<file path="config.mk">
export PLATFORM = asap7
export DESIGN_NAME = mips_dmem_ctrl_flat
export DESIGN_NICKNAME = d
export VERILOG_FILES = /design/src/rtl/mips_dmem_ctrl_if.sv /design/src/rtl/mips_dmem_ctrl.sv /design/src/flat_wrapper.sv
export SDC_FILE = /design/constraint.sdc
export NUM_CORES = 1
export LEC_CHECK = 0
export ABC_AREA = 1
export BUFFER_PORTS_ARGS = -buffer_cell BUFx2_ASAP7_75t_R
export CAP_MARGIN = 15
export CORE_MARGIN = 1
export CORE_UTILIZATION = 55
export CORNER = TC
export DETAILED_ROUTE_END_ITERATION = 6
export GPL_TIMING_DRIVEN = 1
export PLACE_DENSITY = 0.75
export SYNTH_ARGS = -nofsm -noshare
export SYNTH_HDL_FRONTEND = slang
export SYNTH_SLANG_ARGS = --single-unit
</file>
<file path="constraint.sdc">
# times in ps, capacitances in fF
create_clock -name clk -period 500 [get_ports clk]
set_clock_uncertainty 10 [all_clocks]
set_input_delay 50 -clock clk [delete_from_list [all_inputs] [get_ports clk]]
set_output_delay 50 -clock clk [all_outputs]
set_load 1 [all_outputs]
</file>
<file path="src/rtl/mips_dmem_ctrl_if.sv">
// Bundle of the core load/store port and the external SRAM port.
//   master : core + SRAM side (drives core requests and SRAM responses)
//   slave  : mips_dmem_ctrl (drives load data, stall/exception, SRAM requests)
interface mips_dmem_ctrl_if;
  localparam int unsigned AW = 30;
  localparam int unsigned DW = 32;
  localparam int unsigned BW = 4;

  // core side
  logic [AW-1:0] mem_addr;
  logic [DW-1:0] mem_data_in;
  logic [BW-1:0] mem_write_en;
  logic          mem_read_en;
  logic [DW-1:0] mem_data_out;
  logic          mem_stall;
  logic          mem_excpt;

  // SRAM side
  logic          sram_req;
  logic          sram_we;
  logic [AW-1:0] sram_addr;
  logic [DW-1:0] sram_wdata;
  logic [BW-1:0] sram_be;
  logic          sram_ack;
  logic [DW-1:0] sram_rdata;

  modport master (
    output mem_addr, mem_data_in, mem_write_en, mem_read_en, sram_ack, sram_rdata,
    input  mem_data_out, mem_stall, mem_excpt,
           sram_req, sram_we, sram_addr, sram_wdata, sram_be
  );

  modport slave (
    input  mem_addr, mem_data_in, mem_write_en, mem_read_en, sram_ack, sram_rdata,
    output mem_data_out, mem_stall, mem_excpt,
           sram_req, sram_we, sram_addr, sram_wdata, sram_be
  );
endinterface

</file>
<file path="src/rtl/mips_dmem_ctrl.sv">
// Data-memory controller between the MIPS core load/store port and a
// variable-latency single-port SRAM. Stores post into a 2-entry write buffer
// that drains in the background; loads stall until the SRAM returns data.
// Loads hitting a buffered address wait for the buffer to empty.
// Ports:
//   clk, rst_b : clock, asynchronous active-low reset
//   bus        : core request/response and SRAM request/ack (slave modport)
module mips_dmem_ctrl #(
  parameter logic [29:0] DSEG_LO = 30'h0400_0000,
  parameter logic [29:0] DSEG_HI = 30'h04FF_FFFF,
  parameter int unsigned TIMEOUT = 64
) (
  input  logic            clk,
  input  logic            rst_b,
  mips_dmem_ctrl_if.slave bus
);

  localparam int unsigned AW    = 30;
  localparam int unsigned DW    = 32;
  localparam int unsigned BW    = 4;
  localparam int unsigned DEPTH = 2;
  localparam int unsigned CNT_W = 2;
  localparam int unsigned TO_W  = $clog2(TIMEOUT + 1);

  typedef enum logic [1:0] {
    IDLE    = 2'd0,
    RD_WAIT = 2'd1,
    WR_WAIT = 2'd2,
    RD_DONE = 2'd3
  } state_e;

  typedef struct packed {
    logic [AW-1:0] addr;
    logic [DW-1:0] data;
    logic [BW-1:0] be;
  } wb_entry_t;

  state_e           state_q, state_d;
  wb_entry_t        wb_q [DEPTH];
  wb_entry_t        wb_d [DEPTH];
  logic [CNT_W-1:0] count_q, count_d;
  logic [TO_W-1:0]  to_cnt_q, to_cnt_d;
  logic             sram_req_q, sram_req_d;
  logic             sram_we_q, sram_we_d;
  logic [AW-1:0]    sram_addr_q, sram_addr_d;
  logic [DW-1:0]    sram_wdata_q, sram_wdata_d;
  logic [BW-1:0]    sram_be_q, sram_be_d;
  logic [DW-1:0]    data_out_q, data_out_d;
  logic             to_excpt_q, to_excpt_d;
  logic             rd_to_q, rd_to_d;

  logic      is_store_c, is_load_c, in_range_c, range_fault_c;
  logic      hit_c, ld_go_c, enq_c, deq_c, timeout_c, mem_stall_c;
  wb_entry_t new_entry_c;

  // Request decode; a nonzero byte mask wins over mem_read_en.
  assign is_store_c    = |bus.mem_write_en;
  assign is_load_c     = bus.mem_read_en & ~is_store_c;
  assign in_range_c    = (bus.mem_addr >= DSEG_LO) && (bus.mem_addr <= DSEG_HI);
  assign range_fault_c = (is_store_c | is_load_c) & ~in_range_c;

  // Load address against every valid buffer entry (including the one draining).
  assign hit_c = ((count_q > CNT_W'(0)) && (wb_q[0].addr == bus.mem_addr)) ||
                 ((count_q > CNT_W'(1)) && (wb_q[1].addr == bus.mem_addr));

  // rd_to_q marks the exception cycle of a read timeout: the core is released, so no reissue.
  assign ld_go_c     = is_load_c & in_range_c & ~hit_c & ~rd_to_q;
  assign enq_c       = is_store_c & in_range_c & (count_q != CNT_W'(DEPTH));
  assign timeout_c   = (to_cnt_q == TO_W'(TIMEOUT - 1));
  assign new_entry_c = '{addr: bus.mem_addr, data: bus.mem_data_in, be: bus.mem_write_en};

  // Stall: full buffer on store; on load, stall unless the data (or a timeout) is being delivered.
  always_comb begin
    mem_stall_c = 1'b0;
    if (rst_b && in_range_c) begin
      if (is_store_c) begin
        mem_stall_c = (count_q == CNT_W'(DEPTH));
      end else if (is_load_c) begin
        if (hit_c)                              mem_stall_c = 1'b1;
        else if ((state_q == RD_DONE) || rd_to_q) mem_stall_c = 1'b0;
        else                                    mem_stall_c = 1'b1;
      end
    end
  end

  // Next-state: SRAM sequencing and write-buffer update.
  always_comb begin
    state_d      = state_q;
    wb_d         = wb_q;
    count_d      = count_q;
    to_cnt_d     = to_cnt_q;
    sram_req_d   = sram_req_q;
    sram_we_d    = sram_we_q;
    sram_addr_d  = sram_addr_q;
    sram_wdata_d = sram_wdata_q;
    sram_be_d    = sram_be_q;
    data_out_d   = data_out_q;
    to_excpt_d   = 1'b0;
    rd_to_d      = 1'b0;
    deq_c        = 1'b0;

    unique case (state_q)
      IDLE: begin
        if (ld_go_c) begin
          state_d     = RD_WAIT;
          sram_req_d  = 1'b1;
          sram_we_d   = 1'b0;
          sram_addr_d = bus.mem_addr;
          sram_be_d   = {BW{1'b1}};
          to_cnt_d    = '0;
        end else if (count_q != CNT_W'(0)) begin
          state_d      = WR_WAIT;
          sram_req_d   = 1'b1;
          sram_we_d    = 1'b1;
          sram_addr_d  = wb_q[0].addr;
          sram_wdata_d = wb_q[0].data;
          sram_be_d    = wb_q[0].be;
          to_cnt_d     = '0;
        end
      end
      RD_WAIT: begin
        if (bus.sram_ack) begin
          state_d    = RD_DONE;
          sram_req_d = 1'b0;
          data_out_d = bus.sram_rdata;
        end else if (timeout_c) begin
          state_d    = IDLE;
          sram_req_d = 1'b0;
          to_excpt_d = 1'b1;
          rd_to_d    = 1'b1;
        end else begin
          to_cnt_d = to_cnt_q + TO_W'(1);
        end
      end
      WR_WAIT: begin
        if (bus.sram_ack) begin
          state_d    = IDLE;
          sram_req_d = 1'b0;
          deq_c      = 1'b1;
        end else if (timeout_c) begin
          // Timed-out write is dropped rather than retried.
          state_d    = IDLE;
          sram_req_d = 1'b0;
          deq_c      = 1'b1;
          to_excpt_d = 1'b1;
        end else begin
          to_cnt_d = to_cnt_q + TO_W'(1);
        end
      end
      RD_DONE: state_d = IDLE;
      default: state_d = IDLE;
    endcase

    // enq and deq together only happen with one entry: the new entry becomes the head.
    unique case ({enq_c, deq_c})
      2'b10: begin
        wb_d[count_q[0]] = new_entry_c;
        count_d          = count_q + CNT_W'(1);
      end
      2'b01: begin
        wb_d[0] = wb_q[1];
        count_d = count_q - CNT_W'(1);
      end
      2'b11:   wb_d[0] = new_entry_c;
      default: ;
    endcase
  end

  // State register.
  always_ff @(posedge clk or negedge rst_b) begin
    if (!rst_b) begin
      state_q      <= IDLE;
      wb_q         <= '{default: '0};
      count_q      <= '0;
      to_cnt_q     <= '0;
      sram_req_q   <= 1'b0;
      sram_we_q    <= 1'b0;
      sram_addr_q  <= '0;
      sram_wdata_q <= '0;
      sram_be_q    <= '0;
      data_out_q   <= '0;
      to_excpt_q   <= 1'b0;
      rd_to_q      <= 1'b0;
    end else begin
      state_q      <= state_d;
      wb_q         <= wb_d;
      count_q      <= count_d;
      to_cnt_q     <= to_cnt_d;
      sram_req_q   <= sram_req_d;
      sram_we_q    <= sram_we_d;
      sram_addr_q  <= sram_addr_d;
      sram_wdata_q <= sram_wdata_d;
      sram_be_q    <= sram_be_d;
      data_out_q   <= data_out_d;
      to_excpt_q   <= to_excpt_d;
      rd_to_q      <= rd_to_d;
    end
  end

  assign bus.mem_data_out = data_out_q;
  assign bus.mem_stall    = mem_stall_c;
  assign bus.mem_excpt    = rst_b & (range_fault_c | to_excpt_q);
  assign bus.sram_req     = sram_req_q;
  assign bus.sram_we      = sram_we_q;
  assign bus.sram_addr    = sram_addr_q;
  assign bus.sram_wdata   = sram_wdata_q;
  assign bus.sram_be      = sram_be_q;

endmodule

</file>
<file path="src/flat_wrapper.sv">
// flat-port wrapper written by rule: the top's interface ports become plain ports
module mips_dmem_ctrl_flat 
#(
  parameter logic [29:0] DSEG_LO = 30'h0400_0000,
  parameter logic [29:0] DSEG_HI = 30'h04FF_FFFF,
  parameter int unsigned TIMEOUT = 64
)
  (clk, rst_b, bus_mem_addr, bus_mem_data_in, bus_mem_write_en, bus_mem_read_en, bus_sram_ack, bus_sram_rdata, bus_mem_data_out, bus_mem_stall, bus_mem_excpt, bus_sram_req, bus_sram_we, bus_sram_addr, bus_sram_wdata, bus_sram_be);
  mips_dmem_ctrl_if bus_i ();
  input  logic clk;
  input  logic rst_b;
  input wire logic [$bits(bus_i.mem_addr)-1:0] bus_mem_addr;
  input wire logic [$bits(bus_i.mem_data_in)-1:0] bus_mem_data_in;
  input wire logic [$bits(bus_i.mem_write_en)-1:0] bus_mem_write_en;
  input wire logic [$bits(bus_i.mem_read_en)-1:0] bus_mem_read_en;
  input wire logic [$bits(bus_i.sram_ack)-1:0] bus_sram_ack;
  input wire logic [$bits(bus_i.sram_rdata)-1:0] bus_sram_rdata;
  output wire logic [$bits(bus_i.mem_data_out)-1:0] bus_mem_data_out;
  output wire logic [$bits(bus_i.mem_stall)-1:0] bus_mem_stall;
  output wire logic [$bits(bus_i.mem_excpt)-1:0] bus_mem_excpt;
  output wire logic [$bits(bus_i.sram_req)-1:0] bus_sram_req;
  output wire logic [$bits(bus_i.sram_we)-1:0] bus_sram_we;
  output wire logic [$bits(bus_i.sram_addr)-1:0] bus_sram_addr;
  output wire logic [$bits(bus_i.sram_wdata)-1:0] bus_sram_wdata;
  output wire logic [$bits(bus_i.sram_be)-1:0] bus_sram_be;
  assign bus_i.mem_addr = bus_mem_addr;
  assign bus_i.mem_data_in = bus_mem_data_in;
  assign bus_i.mem_write_en = bus_mem_write_en;
  assign bus_i.mem_read_en = bus_mem_read_en;
  assign bus_i.sram_ack = bus_sram_ack;
  assign bus_i.sram_rdata = bus_sram_rdata;
  assign bus_mem_data_out = bus_i.mem_data_out;
  assign bus_mem_stall = bus_i.mem_stall;
  assign bus_mem_excpt = bus_i.mem_excpt;
  assign bus_sram_req = bus_i.sram_req;
  assign bus_sram_we = bus_i.sram_we;
  assign bus_sram_addr = bus_i.sram_addr;
  assign bus_sram_wdata = bus_i.sram_wdata;
  assign bus_sram_be = bus_i.sram_be;
  mips_dmem_ctrl #(.DSEG_LO(DSEG_LO), .DSEG_HI(DSEG_HI), .TIMEOUT(TIMEOUT)) u_core (.clk(clk), .rst_b(rst_b), .bus(bus_i));
endmodule
</file>
* Word-level counts from Yosys, hierarchy flattened
Index checks and enable logic that the tools add are counted.
Widths: inputs -> output; s select.
** Word-level totals
- Flip-flop bits (word level) :: 245
- Bits of input ports :: 102
** Operators by class
- Add/subtract/negate cells :: 3
- Magnitude comparators :: 6
- Eq/ne operators :: 15
- Muxes and demuxes :: 37
- Bitwise operators :: 16
- Reductions and logical operators :: 20
** Operators with widths (number)
- $pmux 66 s3 :: 1
- $bwmux 132 :: 1
- $demux 66 s1 :: 1
- $mux 66 :: 1
- $eq 30x30->1 :: 2
- $mux 30 :: 2
- $ge 30x27->1 const B :: 1
- $le 30x27->1 const B :: 1
- $mux 7 :: 4
- $mux 1 :: 16
- $pmux 7 s2 :: 1
- $eq 2x2->1 const B :: 5
- $mux 2 :: 5
- $and 1x1->1 :: 8
- $mux 4 :: 2
- $pmux 2 s4 :: 1
- $reduce_bool 2->1 :: 4
- $add 7x1->7 const B :: 1
- $eq 7x6->1 const B :: 1
- $ne 2x2->1 const B :: 3
- $ne 3x1->1 const B :: 2
- $reduce_and 3->1 :: 2
- $logic_and 1x1->1 :: 5
- $not 1->1 :: 5
- other kinds (17) :: 22

* Depth between registers and ports, before layout
Gate-level depths: netlist (run 1).
- Depth in word-level cells :: 8
- Gate-level depth with buffers :: 14
- Mapped depth without buffers :: 12

* Worst setup path after synthesis (run 1)
OpenSTA, ideal clock, no wires.
- Path type :: register -> register
- From :: reg u_core.to_cnt_q[0]
- To :: reg u_core.wb_q[70] (netlist bit)
- Arrival time :: 332.6 ps
- Data required time :: 461.8 ps
- Slack :: 129.1 ps
- Cell stages (with the launch flop) :: 13
- Period minus slack after synthesis :: 370.9 ps
- Path through :: DFFASRHQNx1 NOR2x1 NAND2x1 OR3x2 NOR2x2 NAND2x1 NAND2x2 NAND2x2 NOR2x2 BUFx3 BUFx3 OAI21x1 OAI22x1
** Between the ends
- Longest elaborated chain between the ends :: 6
** RTL lines
- from (decl) :: line mips_dmem_ctrl.sv:42 : logic [TO_W-1:0] to_cnt_q, to_cnt_d;
- from (signal assigned) :: line mips_dmem_ctrl.sv:188 : to_cnt_q <= to_cnt_d;
- $eq 7x6->1 * :: line mips_dmem_ctrl.sv:69 : assign timeout_c = (to_cnt_q == TO_W'(TIMEOUT - 1));
- $mux 1 * :: line mips_dmem_ctrl.sv:140 : end else if (timeout_c) begin
- $mux 1 * :: line mips_dmem_ctrl.sv:136 : if (bus.sram_ack) begin
- $mux 1 * :: line mips_dmem_ctrl.sv:102 : unique case (state_q)
- $eq 2x2->1 or $eq 2x1->1 (tied branches) :: line mips_dmem_ctrl.sv:155 : unique case ({enq_c, deq_c})
- $pmux 66 s3 or $reduce_bool 3->1 (tied branches)
- to (signal assigned) :: line mips_dmem_ctrl.sv:186 : wb_q <= wb_d;
- to (decl) :: line mips_dmem_ctrl.sv:39 : wb_entry_t wb_q [DEPTH];
Every way passes the cells marked *; elsewhere a longest branch is shown, timed or not.
A chain may end at the register's enable or synchronous reset.

* Worst setup path in the final report (run 1)
- From :: reg u_core.to_cnt_q[0]
- To :: reg u_core.wb_q[80] (netlist bit)
Same word-level chain as after synthesis.

==> impl_metrics.py, run 1 <==
metrics = {
    "placed_design": {
        "dp_hpwl_um": 2970,
        "dpl_cell_area_um2": 227,
        "routabilityCongestion": 0.573,
        "io_buffers": 203,
    },
    "detailed_routing": {
        "ant_nets": 0,
        "wirelength_um": 4540,
        "drt_iter0_markers": 288,
        "via_count": 15197,
        "first_pass_iters": 4,
        "wirelength_m2_um": 1670,
        "m4_length_um": 516,
        "wire_per_inst_um": 1.97,
        "viasPerCell": 6.58,
        "drc": 0,
        "wl_m3_um": 2210,
    },
    "cts": {
        "cts_tree": "built",
        "cts_buffers": 29,
        "path_clk_slew_ps": 17,
        "htree_num_levels": 1,
        "cts_buffer_depth": 3,
        "clk_latency_ps": 106,
        "cts_resized": 0,
        "clock_sinks": 245,
        "cts-root-buf": "BUFx4",
    },
    "cells_and_area": {
        "final_common_cell": "BUFx2",
        "mostFrequentLayoutCells": "520 x BUFx2, 310 x NOR2x1, 245 x DFFASRHQNx1, 245 x TIEHIx1, 160 x INVx1",
        "fill_cells": 1871,
        "multi_input_area_um2": 94.4,
        "final_cell_area_um2": 257,
        "fin_nets": 2249,
        "seq_area_um2": 92.9,
        "antenna-diode-count": 0,
        "utilization_pct": 69.8,
        "drive_above_1_share_pct": 32.5,
        "area_growth_pct": 25.6,
    },
    "timing": {
        "finalCriticalPeriod_ps": 461,
        "worst_pin_slew_ps": 375,
        "rsz0062_at_grt": "false",
        "finalMaxSlewViolations": 65,
        "setup-tns-final_ps": 0,
        "maxSlewHeadroom_pct": -17.2,
        "hold_viol_final": 3,
        "max_freq_mhz": 2170,
        "fin_crit_sh_pct": 92.2,
        "setup_viol": 0,
        "whs_ps": -0.872,
    },
    "power_and_ir_drop": {
        "static-leakage-power_nw": 180,
        "clockPowerShare_pct": 16.1,
        "powerDensity_nw_per_um2": 11700,
        "p_int_w": 0.00185,
        "peakVddDrop_uv": 4570,
        "seqPwrFrac_pct": 39.3,
        "p_switching_w": 0.00117,
        "p_total_w": 0.00302,
        "combPwrFrac_pct": 44.6,
        "swShare_pct": 38.9,
    },
    "synth": {
        "yosys_warnings": 1,
        "synthFlopType": "DFFASRHQNx1",
        "synthDistinctLibCells": 32,
        "ys_seq_area_share_pct": 45.3,
        "async_flop_share_pct": 100,
        "synth_cells": 1456,
        "netlist_area_um2": 205,
        "synth-seq-cells": 245,
        "synth_area_per_cell_um2": 0.141,
    },
    "worst_setup_path": {
        "cp_max_fo": 50,
        "reg2reg_depth": 11,
        "cp-startpoint": "u_core.to_cnt_q[0]",
        "r2r_slack_ps": 39,
        "crit_slowest_cell": "DFFASRHQNx1",
        "required_ps": 569,
        "r2r_end": "u_core.wb_q[80]",
        "crit_path_frequent_cell": "NAND2x1",
        "cp-start-kind": "flip-flop",
        "cpPeakStageDelay_ps": 78,
        "cp.arrival_ps": 530,
        "r2r_start": "u_core.to_cnt_q[0]",
        "crit_chain": "NOR2x1 > NAND2x1 > OR3x2 > NOR2x2 > NAND2x1 > NAND2x2 > NAND2x2 > NAND2x1 > BUFx6f > OAI21x1 > OAI22x1",
        "crit_type": "reg2reg",
        "cp-end-kind": "flip-flop",
    },
    "hold_path": {
        "hp-class": "in2async",
    },
    "floorplanning": {
        "core_area_um2": 369,
        "rows": 71,
        "die_area_um2": 454,
        "die_y_um": 21.3,
        "start_util_pct": 55.6,
        "die_w_um": 21.3,
        "pin_count": 204,
    },
    "grt": {
        "first_global_vias": 14424,
        "grt_max_degree": 142,
        "grt_pass1_wl_um": 7270,
        "grt-ovfl-total": 0,
        "grtUsageTotal_pct": 12.1,
    },
    "run_status": {
        "violations": "hold timing, slew limit",
        "status": "finished with violations",
    },
    "flow_run": {
        "max_cap_violations": 0,
    },
}
==> kinds of logic after synthesis <==
group / share of synthesized area [%]
compound gates: 20.9
flops: 45.3
simple gates: 23.7
other cells: 0.0213
buf+inv: 8.58
xor+xnor: 1.49
==> registers in the layout, summed over array words and instances, names as in the netlist <==
name and cells:
u_core.rd_to_q 1, u_core.to_cnt_q 7, u_core.bus.sram_addr 30, u_core.bus.mem_data_out 32
u_core.bus.sram_req 1, u_core.count_q 2, u_core.to_excpt_q 1, u_core.bus.sram_wdata 32
u_core.state_q 2, u_core.bus.sram_we 1, u_core.bus.sram_be 4, u_core.wb_q 132
==> cells in the mapped netlist (2+ instances only) <==
| master | n | area (um^2) |
|---|---|---|
| BUFx2 | 50 | 3.65 |
| NOR3x1 | 7 | 1.12 |
| NAND2x2 | 7 | 1.02 |
| XOR2x2 | 15 | 2.41 |
| AO21x1 | 128 | 11.2 |
| BUFx4f | 9 | 1.05 |
| INVx1 | 160 | 7.00 |
| OAI22x1 | 78 | 11.4 |
| OAI21x1 | 84 | 9.80 |
| XNOR2x2 | 4 | 0.642 |
| INVx2 | 2 | 0.117 |
| AND3x1 | 14 | 1.22 |
| OR3x1 | 2 | 0.175 |
| NOR2x2 | 3 | 0.437 |
| AND4x1 | 3 | 0.306 |
| DFFASRHQNx1 | 245 | 92.9 |
| AOI211x1 | 3 | 0.525 |
| BUFx6f | 12 | 1.75 |
| NAND2x1 | 103 | 9.01 |
| NOR2x1 | 310 | 27.1 |
| AND2x2 | 86 | 7.52 |
| OA21x2 | 3 | 0.306 |
| AOI22x1 | 11 | 1.60 |
| NAND3x1 | 2 | 0.321 |
| AOI21x1 | 66 | 7.70 |
| BUFx3 | 43 | 3.76 |
==> stage by stage <==
stage,setup WS [ps],instances
after detailed placement,72.4,1949
after CTS,42.1,2297
after global placement,82.2,1949
after global routing,25.4,2309
final,38.8,2309
after floorplan,129,1700
==> final cells by class <==
type / count / area share [%]
Clock buffer: 48 / 2.87
Clock inverter: 3 / 0.102
Inverter: 162 / 2.77
Multi-Input combinational cell: 933 / 36.7
Sequential cell: 245 / 36.1
Tap cell: 142 / 1.61
Tie cell: 245 / 4.16
Timing Repair Buffer: 531 / 15.7
==> power by group through the flow <==
stage               Combinational (W)  Clock (W)  Sequential (W)
floorplan                     0.00114          0         0.00111
global placement              0.00125          0         0.00119
detailed placement            0.00127          0         0.00120
CTS                           0.00134   0.000491         0.00118
global route                  0.00142   0.000512         0.00120
finish                        0.00135   0.000488         0.00119
==> metal layers <==
layer	track usage, %	part of all wire, %
M7	0	0.022
M2	29.3	37
M5	2.50	3.1
M4	3.08	11
M6	0	0
M3	24.5	49
==> worst max path at each step <==
stage / depth (start not counted) / slack (ps) / end
after floorplan: 12 / 129 / u_core.wb_q[70]
after global placement: 14 / 82 / u_core.bus.sram_addr[22]
after detailed placement: 14 / 72 / u_core.bus.sram_wdata[19]
after CTS: 10 / 42 / bus_mem_stall
after global routing: 11 / 25 / bus_mem_stall
final: 11 / 39 / u_core.wb_q[80]
==> critical path: cells and delay by family, from the launching register on <==
kind            cells  cell delay [ps]
simple gates        8              194
buf+inv             1               44
flops               1               78
compound gates      2               53
==> timing repair <==
action                                 in CTS  in global routing
setup buffers                               0                  0
hold buffers                              297                 12
endpoints found under the hold margin     216                 48
(Power assumes the default switching activity.)
==> inputs of run 2 (changes only) <==
- CORE_ASPECT_RATIO: default -> 1.25
==> run 2 against run 1 <==
The flow now finishes without violations. Critical path type is now reg2out. Critical path depth unchanged. Count of clock-buffer cells in the layout down 27. Sequential power is essentially flat. Largest power group unchanged. Setup slack better by 21 ps. Non-clock buffer count fell by 138. Clock power is 12% lower. Total power fell by 3.8%.
==> impl_metrics.py, run 2 (same netlist as run 1, synthesis figures left out) <==
metrics = {
    "run_status": {
        "status": "completed",
    },
    "flow_run": {
        "max_cap_violations": 0,
    },
    "floorplanning": {
        "die_w_um": 19.3,
        "die_y_um": 23.6,
        "rows": 79,
        "pin_count": 204,
        "die_area_um2": 454,
        "core_area_um2": 367,
        "start_util_pct": 55.8,
    },
    "cts": {
        "cts_post_setup_buffers_inserted": 0,
        "cts_buffer_depth": 3,
        "cts_tree": "built",
        "clk_latency_ps": 85,
        "htree_num_levels": 1,
        "clock_sinks": 245,
        "cts_resized": 0,
        "cts_buffers": 15,
        "cts-root-buf": "BUFx8",
        "path_clk_slew_ps": 17,
    },
    "timing": {
        "fin_crit_sh_pct": 88.0,
        "max_freq_mhz": 2270,
        "worst_pin_slew_ps": 239,
        "hold_viol_final": 0,
        "whs_ps": 2.91,
        "setup-tns-final_ps": 0,
        "finalCriticalPeriod_ps": 440,
        "maxSlewHeadroom_pct": 25.3,
        "setup_viol": 0,
        "rsz0062_at_grt": "false",
        "finalMaxSlewViolations": 0,
    },
    "power_and_ir_drop": {
        "powerDensity_nw_per_um2": 11800,
        "peakVddDrop_uv": 4380,
        "static-leakage-power_nw": 166,
    },
    "detailed_routing": {
        "wirelength_um": 4290,
        "viasPerCell": 6.62,
        "first_pass_iters": 4,
        "drc": 0,
        "wirelength_m2_um": 1510,
        "m4_length_um": 429,
        "drt_iter0_markers": 314,
        "ant_nets": 0,
        "via_count": 14296,
        "wire_per_inst_um": 1.99,
        "wl_m3_um": 2200,
    },
    "worst_setup_path": {
        "crit_type": "reg2out",
        "cp_max_fo": 4,
        "cp-end-kind": "output port",
        "cp-start-kind": "flip-flop",
        "cp.arrival_ps": 380,
        "required_ps": 440,
    },
    "cells_and_area": {
        "largest_reg_flops": 132,
        "antenna-diode-count": 0,
        "mostFrequentLayoutCells": "368 x BUFx2, 310 x NOR2x1, 245 x DFFASRHQNx1, 245 x TIEHIx1, 160 x INVx1",
        "utilization_pct": 66.8,
        "top_register": "u_core.wb_q",
        "area_growth_pct": 19.8,
        "fill_cells": 1950,
        "layout.cells.non_filler": 2160,
        "fin_nets": 2097,
        "drive_above_1_share_pct": 27.0,
        "final_common_cell": "BUFx2",
    },
    "placed_design": {
        "dp_hpwl_um": 3060,
        "io_buffers": 203,
        "routabilityCongestion": 0.573,
        "post-place-cells": 1971,
    },
    "grt": {
        "first_global_vias": 13271,
        "grt-ovfl-total": 0,
        "grtUsageTotal_pct": 11.4,
        "grt_max_degree": 87,
        "grt_pass1_wl_um": 6810,
    },
    "hold_path": {
        "hp-class": "in2reg",
    },
}
-- run 2: cell count changes in the layout (fill, tap and decap cells not counted), moves of 3 or more --
cell	change
BUFx10	-5
BUFx4	-3
BUFx3	+5
BUFx8	-24
BUFx6f	+3
BUFx16f	+12
BUFx2	-152
-- run 2: final cells by class --
class	instances	area (um^2)	share of cell area, %
Clock inverter	3	0.394	0.160
Sequential cell	245	92.9	37.8
Multi-Input combinational cell	933	94.4	38.5
Inverter	162	7.12	2.90
Tap cell	158	4.61	1.88
Clock buffer	21	5.32	2.17
Timing Repair Buffer	393	30.1	12.3
Tie cell	245	10.7	4.36
-- run 2: metrics by stage --
stage / worst slack, ps / instance area, um^2 / total power (W)
floorplan: 129 / 216 / 0.00226
global placement: 85.3 / 228 / 0.00245
detailed placement: 84.3 / 228 / 0.00246
CTS: 58.6 / 245 / 0.00292
global route: 44.3 / 246 / 0.00302
finish: 60.2 / 246 / 0.00291
-- run 2: timing repair --
| action | in CTS | in global routing |
|---|---|---|
| hold endpoints to repair | 219 | 6 |
| setup endpoints to repair | 0 | 0 |
| hold buffers | 161 | 4 |
-- run 2: metal layers --
| metal | track usage (%) | part of all wire [%] |
|---|---|---|
| M2 | 26.4 | 35 |
| M3 | 24.4 | 51 |
| M4 | 2.59 | 10 |
| M5 | 2.56 | 3.5 |
| M6 | 0 | 0 |
| M7 | 0 | 0 |
-- run 2: worst max-delay path, cell delays in order (launching register included) --
cell         delay, ps
DFFASRHQNx1         73
INVx1               33
OAI21x1             20
INVx1               15
NAND2x1             14
NOR2x1              12
NAND2x1             18
NOR2x1              19
NAND2x2             20
AOI21x1             16
OA211x2             36
BUFx2               22
-- run 2: worst paths after layout --
path / startpoint / to / slack, ps / depth (start not counted)
worst max register to register: u_core.to_cnt_q[0] / u_core.wb_q[86] / 64 / 11
min in group asynchronous: rst_b / u_core.wb_q[52] / 11 / 4
worst min-delay path: bus_mem_write_en[0] / u_core.wb_q[66] / 3 / 4
worst min register to register: u_core.bus.sram_addr[29] / u_core.bus.sram_addr[29] / 45 / 1
max in group asynchronous: rst_b / u_core.wb_q[9] / 367 / 4
worst max-delay path: u_core.count_q[1] / bus_mem_stall / 60 / 11
-- run 2: report_power, final --
group	total (W)	internal (W)	switching, W
Combinational	0.00129	0.000582	0.000705
Clock	0.000431	0.000226	0.000205
Sequential	0.00119	0.000940	0.000248
